===== src/rtl/pfd_loop_filter.sv =====
// Charge-pump + PI loop filter behind a phase detector: synchronises up/down pulses,
// integrates their net duration into an oscillator tuning word and flags windowed lock.
module pfd_loop_filter #(
   parameter int CTRL_W   = 8,
   parameter int INT_W    = 16,
   parameter int INT_INIT = 32768,
   parameter int KI       = 16,
   parameter int KP       = 4,
   parameter int WIN_LOG2 = 6,
   parameter int LOCK_TOL = 2,
   parameter int LOCK_N   = 4
) (
   input  logic              clk,
   input  logic              reset_n,
   input  logic              en,
   input  logic              up,
   input  logic              down,
   output logic [CTRL_W-1:0] ctrl_out,
   output logic              locked,
   output logic              sat_hi,
   output logic              sat_lo
);

   localparam int SUM_W  = CTRL_W + 2;
   localparam int NET_W  = WIN_LOG2 + 2;
   localparam int GOOD_W = $clog2(LOCK_N + 1);

   localparam logic [INT_W-1:0]        INT_MAX    = '1;
   localparam logic [INT_W-1:0]        INT_RST    = INT_W'(INT_INIT);
   localparam logic [INT_W-1:0]        KI_V       = INT_W'(KI);
   localparam logic signed [SUM_W-1:0] KP_V       = SUM_W'(KP);
   localparam logic signed [SUM_W-1:0] CTRL_MAX_S = SUM_W'((1 << CTRL_W) - 1);
   localparam logic signed [NET_W-1:0] TOL_V      = NET_W'(LOCK_TOL);
   localparam logic [GOOD_W-1:0]       GOOD_MAX   = GOOD_W'(LOCK_N);
   localparam logic [CTRL_W-1:0]       CTRL_RST   = INT_RST[INT_W-1 -: CTRL_W];

   localparam logic [0:0] ST_ACQ    = 1'b0;
   localparam logic [0:0] ST_LOCKED = 1'b1;

   logic                     up_meta_q, up_s_q, dn_meta_q, dn_s_q;
   logic [INT_W-1:0]         integ_q, integ_d;
   logic signed [SUM_W-1:0]  prop_q, prop_d;
   logic [CTRL_W-1:0]        ctrl_q, ctrl_d;
   logic                     sat_hi_q, sat_hi_d, sat_lo_q, sat_lo_d;
   logic [WIN_LOG2-1:0]      win_q, win_d;
   logic signed [NET_W-1:0]  net_q, net_d;
   logic [GOOD_W-1:0]        good_q, good_d;
   logic [0:0]               state_q, state_d;

   logic                     err_pos, err_neg, window_good;
   logic signed [SUM_W-1:0]  ctrl_sum;
   logic signed [NET_W-1:0]  err_net, net_sum;

   // Both pulses high (or both low) is a zero phase error.
   assign err_pos = up_s_q & ~dn_s_q;
   assign err_neg = dn_s_q & ~up_s_q;

   // NOTE: every always_comb output gets a default first, so no path can infer a latch.
   always_comb begin
      integ_d = integ_q;
      prop_d  = prop_q;
      if (en) begin
         prop_d = '0;
         if (err_pos) begin
            integ_d = (integ_q > INT_MAX - KI_V) ? INT_MAX : integ_q + KI_V;
            prop_d  = KP_V;
         end else if (err_neg) begin
            integ_d = (integ_q < KI_V) ? '0 : integ_q - KI_V;
            prop_d  = -KP_V;
         end
      end
      sat_hi_d = (integ_d == INT_MAX);
      sat_lo_d = (integ_d == '0);
   end

   assign ctrl_sum = $signed({2'b00, integ_q[INT_W-1 -: CTRL_W]}) + prop_q;

   always_comb begin
      ctrl_d = ctrl_q;
      if (en) begin
         if (ctrl_sum < 0)               ctrl_d = '0;
         else if (ctrl_sum > CTRL_MAX_S) ctrl_d = '1;
         else                            ctrl_d = ctrl_sum[CTRL_W-1:0];
      end
   end

   assign err_net     = err_pos ? NET_W'(1) : (err_neg ? '1 : '0);
   assign net_sum     = net_q + err_net;
   assign window_good = (net_sum <= TOL_V) && (net_sum >= -TOL_V);

   // The last cycle of a window is counted before the window is judged.
   always_comb begin
      win_d   = win_q;
      net_d   = net_q;
      good_d  = good_q;
      state_d = state_q;
      if (en) begin
         win_d = win_q + 1'b1;
         net_d = net_sum;
         if (win_q == '1) begin
            net_d = '0;
            if (!window_good) begin
               good_d  = '0;
               state_d = ST_ACQ;
            end else begin
               good_d = (good_q == GOOD_MAX) ? GOOD_MAX : good_q + 1'b1;
               case (state_q)
                  ST_ACQ:    state_d = (good_d == GOOD_MAX) ? ST_LOCKED : ST_ACQ;
                  default:   state_d = ST_LOCKED;
               endcase
            end
         end
      end
   end

   // NOTE: sequential state uses non-blocking assignments only; reset is synchronous.
   always_ff @(posedge clk) begin
      if (!reset_n) begin
         up_meta_q <= 1'b0;
         up_s_q    <= 1'b0;
         dn_meta_q <= 1'b0;
         dn_s_q    <= 1'b0;
         integ_q   <= INT_RST;
         prop_q    <= '0;
         ctrl_q    <= CTRL_RST;
         sat_hi_q  <= 1'b0;
         sat_lo_q  <= 1'b0;
         win_q     <= '0;
         net_q     <= '0;
         good_q    <= '0;
         state_q   <= ST_ACQ;
      end else begin
         up_meta_q <= up;
         up_s_q    <= up_meta_q;
         dn_meta_q <= down;
         dn_s_q    <= dn_meta_q;
         integ_q   <= integ_d;
         prop_q    <= prop_d;
         ctrl_q    <= ctrl_d;
         sat_hi_q  <= sat_hi_d;
         sat_lo_q  <= sat_lo_d;
         win_q     <= win_d;
         net_q     <= net_d;
         good_q    <= good_d;
         state_q   <= state_d;
      end
   end

   assign ctrl_out = ctrl_q;
   assign locked   = (state_q == ST_LOCKED);
   assign sat_hi   = sat_hi_q;
   assign sat_lo   = sat_lo_q;

endmodule

===== config.mk =====
export PLATFORM = ihp-sg13g2
export DESIGN_NAME = pfd_loop_filter
export DESIGN_NICKNAME = d
export VERILOG_FILES = /design/src/rtl/pfd_loop_filter.sv
export SDC_FILE = /design/constraint.sdc
export NUM_CORES = 1
export LEC_CHECK = 0
export ABC_AREA = 0
export BUFFER_PORTS_ARGS = -buffer_cell sg13g2_buf_2
export CORE_MARGIN = 20
export CORE_UTILIZATION = 30
export CTS_CLUSTER_SIZE = 8
export DETAILED_ROUTE_END_ITERATION = 10
export HOLD_SLACK_MARGIN = 0.12
export RECOVER_POWER = 100
export SLEW_MARGIN = 10
export SYNTH_ARGS = -nofsm -noshare
export SYNTH_HDL_FRONTEND = slang
export SYNTH_SLANG_ARGS = --single-unit

===== constraint.sdc =====
create_clock -name clk -period 2.5 [get_ports clk]
set_input_delay 0.5 -clock clk [delete_from_list [all_inputs] [get_ports clk]]
set_output_delay 0.5 -clock clk [all_outputs]
set_load 0.01 [all_outputs]

==> flow_summary.yaml, run 1 <==
critical_path:
  cp_data_arrival_time_ns: 2.11
  critPathCaptureType: "flop"
  worstSetupPathType: "reg2reg"
  critPathMaxFanout: 8
  critPathLaunchType: "flop"
  reg2reg_setup_slack_ns: 0.45
  ff2ff_path_depth: 8
  required_ns: 2.56
floorplanning:
  design.die.area_mm2: 0.0347
  rows: 38
  ioPinCount: 16
  fp.dieH_um: 186
  initial_core_util_pct: 30.7
  die_w_um: 186
  tap_cells: 0
  fp.coreArea_mm2: 0.0210
sta:
  maxSlewHeadroom_pct: 80.3
  hold_viol_final: 0
  setup-tns-final_ns: 0
  rsz0062_at_grt: "no"
  tightest_slew_ns: 0.495
  clock.fmax_mhz: 488
  finalCritPeriodShare_pct: 82.0
  fin_skew_ns: 0.00404
  setup_viol: 0
  drv_fanout: 0
  fin_crit_ns: 2.05
  finalMaxSlewViolations: 0
clocking:
  cts_tree: "done"
  clkTransAtPathRegs_ns: 0.03
  htreeDepth: 3
  clk_path_buf_depth: 2
  clk_latency_ns: 0.18
  numCtsBuffers: 9
  postCtsSetupBuffers: 0
  cts-root-buf: "buf_8"
  cts.sinks: 50
  post_cts_resized: 0
  cts_hold_buffers: 0
run:
  maxCapViolations: 0
drt:
  route.metal3.wl_um: 5170
  wl_metal4_um: 495
  drt_pre_antenna_iters: 4
  drc: 0
  wl_per_cell_um: 21.3
  via_per_inst: 6.22
  vias: 3264
  drt-total-wl_um: 11200
  highest_layer: "Metal4"
  wirelength_metal2_um: 5520
  final_antenna_net_count: 0
  drt-initial-drc-count: 156
synthesis:
  ys_types: 35
  synth_cells: 455
  synth_area_per_cell_um2: 14.1
  synth_ff_type: "dfrbpq_1"
  ys_warn_count: 1
  synth_seq_cells: 50
  synth.most_common_cell: "o21ai_1"
  synth_top_area_cell: "dfrbpq_1"
  netlist_top_cells_area: "dfrbpq_1, o21ai_1, nor2_1, a21oi_1, nand2_1"
  synth.top_cell.area_share_pct: 38.1
  ys_top_cells_by_count: "o21ai_1, nor2_1, dfrbpq_1, nand2_1, a21oi_1"
  synth.cell_area_mm2: 0.00643
  seq_area_frac_synth_pct: 38.1
grt:
  grt_antenna_before_repair: 0
  first_global_vias: 3212
  overflow: 0
  track_usage_pct: 4.57
  grt_pass1_wl_um: 18700
  grt_max_degree: 9
pwr:
  powerDensity_mw_per_mm2: 257
  p_leak_uw: 0.895
  peakVddDrop_mv: 1.39
place:
  dpl.hpwl_um: 8750
  port_buffers: 15
  dp.cells: 510
  routabilityCongestion: 0.475
cells_and_area:
  area_growth_pct: 6.32
  fin_nets: 526
  drive_gt1_share_pct: 3.62
  num_antenna_cells: 0
  fillers: 1438
  fin_cells: 525
status:
  status: "completed"
hold_path:
  whs_path_depth: 1
  hold_path_class: "reg2reg"
[cell families (layout without fill, tap and decap cells)]
group / count (synthesis) / in the layout / share of synthesized area, %
AND/OR/NAND/NOR: 202 / 202 / 29.0
AO/OA/AOI/OAI: 119 / 119 / 18.1
buffers and inverters: 62 / 83 / 9.74
flip-flops: 50 / 50 / 38.1
XOR/XNOR: 17 / 17 / 3.84
multiplexers: 4 / 4 / 1.13
other: 1 / 50 / 0.113
[cell usage in the layout, fill, tap and decap left out, drive strengths merged]
cell type	instances
tiehi	50
dfrbpq	50
and3	5
xnor2	8
buf	56
nor2	51
nand4	11
and4	3
nand2b	8
nor3	17
a21oi	41
nand3	12
a22oi	10
nand2	40
a21o	8
o21ai	55
nor4	11
nor2b	9
or3	4
or4	2
and2	20
a221oi	5
inv	27
mux2	4
xor2	9
or2	4
nand3b	5
[final cells by class]
class,count,area [µm²],share of cell area (%)
multi-input combinational,342,3320,48.6
sequential,50,2450,35.8
tie,50,363,5.31
timing repair buffer,47,345,5.04
clock buffer,9,212,3.11
inverter,21,114,1.67
clock inverter,6,32.7,0.478
[per-stage QoR]
stage	hold slack (ns)	util [%]	worst slack, ns	total power, µW	instance area, µm²
2_1_floorplan	0.249	-	0.730	1270	6780
3_3_place_gp	0.250	31.7	0.631	1290	6640
3_5_place_dp	0.255	31.7	0.555	1290	6640
4_1_cts	0.264	32.9	0.651	1780	6890
5_1_grt	0.270	32.6	0.280	1830	6830
6_report	0.261	32.6	0.449	1760	6830
[critical path: stages (launching register included)]
cell	delay (ns)
dfrbpq_1	0.19
buf_1	0.16
nand4_1	0.25
nor4_1	0.48
nand3_1	0.31
buf_1	0.20
o21ai_1	0.07
and2_1	0.11
and4_1	0.15
[per-layer routing]
layer	GRT usage, %	up-vias
Metal5	0	-
Metal4	0	0
Metal1	-	1691
Metal3	7.54	104
Metal2	11.1	1469
[path summary, 6_finish.rpt]
path / from / endpoint
max: integ_q[5]$_SDFF_PN0_ / sat_hi$_SDFF_PN0_
min: up_meta_q$_SDFF_PN0_ / up_s_q$_SDFF_PN0_
max reg2reg: integ_q[5]$_SDFF_PN0_ / sat_hi$_SDFF_PN0_
min reg2reg: up_meta_q$_SDFF_PN0_ / up_s_q$_SDFF_PN0_
[registers in the layout (all words and copies together) (netlist names)]
name / flops
ctrl_out: 8
up_s_q: 1
locked: 1
dn_meta_q: 1
integ_q: 16
sat_hi: 1
dn_s_q: 1
up_meta_q: 1
net_q: 8
sat_lo: 1
win_q: 6
prop_q: 2
good_q: 3
[where the power goes]
group	switching (µW)	total (µW)	internal [µW]
Sequential	15.4	1120	1110
Clock	207	480	272
Combinational	103	157	54.1
Total	325	1760	1430
(Power assumes the default switching activity.)
==> inputs of run 2 (changes only) <==
==> constraint.sdc (replaced) <==
create_clock -name clk -period 1.7 [get_ports clk]
set_input_delay 0.34 -clock clk [delete_from_list [all_inputs] [get_ports clk]]
set_output_delay 0.34 -clock clk [all_outputs]
set_load 0.01 [all_outputs]
==> run 2 against run 1 <==
Clock power up 51%. Sequential share of layout area down 1.1 points. First-iteration DRC count down 18%. Wire length up 7.4%. Fmax up 25%. Non-clock buffer count up 24. Sequential power up 47%. Core utilization up 1.0 points. Clock skew up 0.0023 ns.
==> flow_summary.yaml, run 2 (synthesis gave the netlist of run 1 again) <==
pwr:
  seqPwrFrac_pct: 62.9
  peakVddDrop_mv: 8.30
  p_switching_uw: 505
  powerDensity_mw_per_mm2: 372
  sw_frac_of_total_pct: 19.2
  power_frac_clock_pct: 27.5
  comb_power_share_pct: 9.6
  p_int_uw: 2120
  p_leak_uw: 0.882
cells_and_area:
  design_area_mm2: 0.00705
  largest_register: "integ_q"
  fillers: 1434
  largest_reg_flops: 16
  num_antenna_cells: 0
  final_common_cell: "buf_1"
  fin_util_pct: 33.6
  fin_nets: 550
  drive_gt1_share_pct: 5.65
  area_growth_pct: 9.71
  mostFrequentLayoutCells: "buf_1, o21ai_1, nor2_1"
  fin_cells: 549
critical_path:
  cp_data_arrival_time_ns: 1.67
  r2r-end: "sat_lo$_SDFF_PN0_"
  reg2reg_setup_slack_ns: 0.06
  critPathCaptureType: "flop"
  critPathMaxFanout: 6
  r2r-start: "integ_q[6]$_SDFF_PN0_"
  ff2ff_path_depth: 8
  path_cells: "buf_1 -> and4_2 -> nand2_1 -> or3_1 -> a22oi_1 -> and4_2 -> nand4_1 -> nor4_2"
  critPathLaunchType: "flop"
  required_ns: 1.74
  worst_path_most_repeated_cell: "and4_2"
  max_stage_delay_ns: 0.24
  cp-startpoint: "integ_q[6]$_SDFF_PN0_"
  critPathSlowestCell: "dfrbpq_1"
  worstSetupPathType: "reg2reg"
sta:
  finalMaxSlewViolations: 0
  setup_viol: 0
  hold_viol_final: 0
  maxSlewHeadroom_pct: 87.6
  fin_skew_ns: 0.00638
  finalCritPeriodShare_pct: 96.2
  fin_hold_ws_ns: 0.260
  drv_fanout: 0
  tightest_slew_ns: 0.311
  fin_crit_ns: 1.64
  clock.fmax_mhz: 612
  setup-tns-final_ns: 0
clocking:
  cts_tree: "done"
  numCtsBuffers: 9
  cts-root-buf: "buf_8"
  clk_latency_ns: 0.18
  clkTransAtPathRegs_ns: 0.04
  cts.sinks: 50
  htreeDepth: 3
  clk_path_buf_depth: 2
  cts_hold_buffers: 0
grt:
  grt_max_degree: 9
  track_usage_pct: 4.79
  first_global_vias: 3145
  grt_antenna_before_repair: 0
  grt_pass1_wl_um: 19300
  overflow: 0
hold_path:
  hp-start: "dn_meta_q$_SDFF_PN0_"
  min_to: "dn_s_q$_SDFF_PN0_"
  hold_path_class: "reg2reg"
  whs_path_depth: 1
floorplanning:
  initial_core_util_pct: 30.7
  design.die.area_mm2: 0.0347
  fp.coreArea_mm2: 0.0210
  rows: 38
  ioPinCount: 16
  fp.dieH_um: 186
  tap_cells: 0
  die_w_um: 186
drt:
  via_per_inst: 6.06
  final_antenna_net_count: 0
  wl_per_cell_um: 21.9
  vias: 3326
  drt-total-wl_um: 12000
  drt_pre_antenna_iters: 4
  drc: 0
  drt-initial-drc-count: 128
status:
  status: "completed"
place:
  routabilityCongestion: 0.483
  port_buffers: 15
  dpl.hpwl_um: 9390
  dp.cells: 527
  placed_area_mm2: 0.00677
run:
  maxCapViolations: 0
## run 2: timing repair
action | CTS | global route
endpoints found under the setup margin | 0 | 5
setup buffers | 0 | 7
gates resized for setup | 0 | 2
## run 2: power groups by stage
stage | combinational [µW] | clock [µW] | sequential [µW]
CTS | 242 | 749 | 1650
floorplan | 211 | 0 | 1650
detailed placement | 240 | 0 | 1670
global placement | 235 | 0 | 1670
finish | 252 | 724 | 1650
global route | 282 | 789 | 1650
## run 2: metrics by stage
| stage | total power, µW | setup slack (ns) |
|---|---|---|
| 2_1_floorplan | 1870 | 0.0903 |
| 3_3_place_gp | 1900 | 0.0705 |
| 3_5_place_dp | 1910 | 0.0130 |
| 4_1_cts | 2640 | 0.0385 |
| 5_1_grt | 2720 | -0.0204 |
| 6_report | 2630 | 0.0648 |
## run 2: worst max-delay path by stage
stage	end	slack (ns)	cells past startpoint
5_1_grt	sat_hi$_SDFF_PN0_	-0.02	9
3_5_place_dp	sat_hi$_SDFF_PN0_	0.01	8
2_1_floorplan	sat_hi$_SDFF_PN0_	0.09	10
6_report	sat_lo$_SDFF_PN0_	0.06	8
4_1_cts	sat_lo$_SDFF_PN0_	0.04	7
3_3_place_gp	sat_hi$_SDFF_PN0_	0.07	8
## run 2: layer usage
layer,GRT usage [%],routed length (µm)
Metal2,12.2,6010
Metal3,7.43,5310
Metal4,0.0523,690
Metal5,0,0
## run 2: cell type report
type	count	area, µm²	share of cell area (%)
Tie cell	50	363	5.15
Clock buffer	9	212	3.01
Sequential cell	50	2450	34.7
Clock inverter	6	32.7	0.463
Inverter	21	114	1.62
Multi-Input combinational cell	342	3350	47.5
Timing Repair Buffer	71	532	7.54
## run 2: critical path: cells and delay by family (launching register included)
kind                   cells  cell delay (ns)
DFF                        1             0.24
and+or+nand+nor            6             1.00
AOI/OAI and AO/OA          1             0.12
buffers and inverters      1             0.13
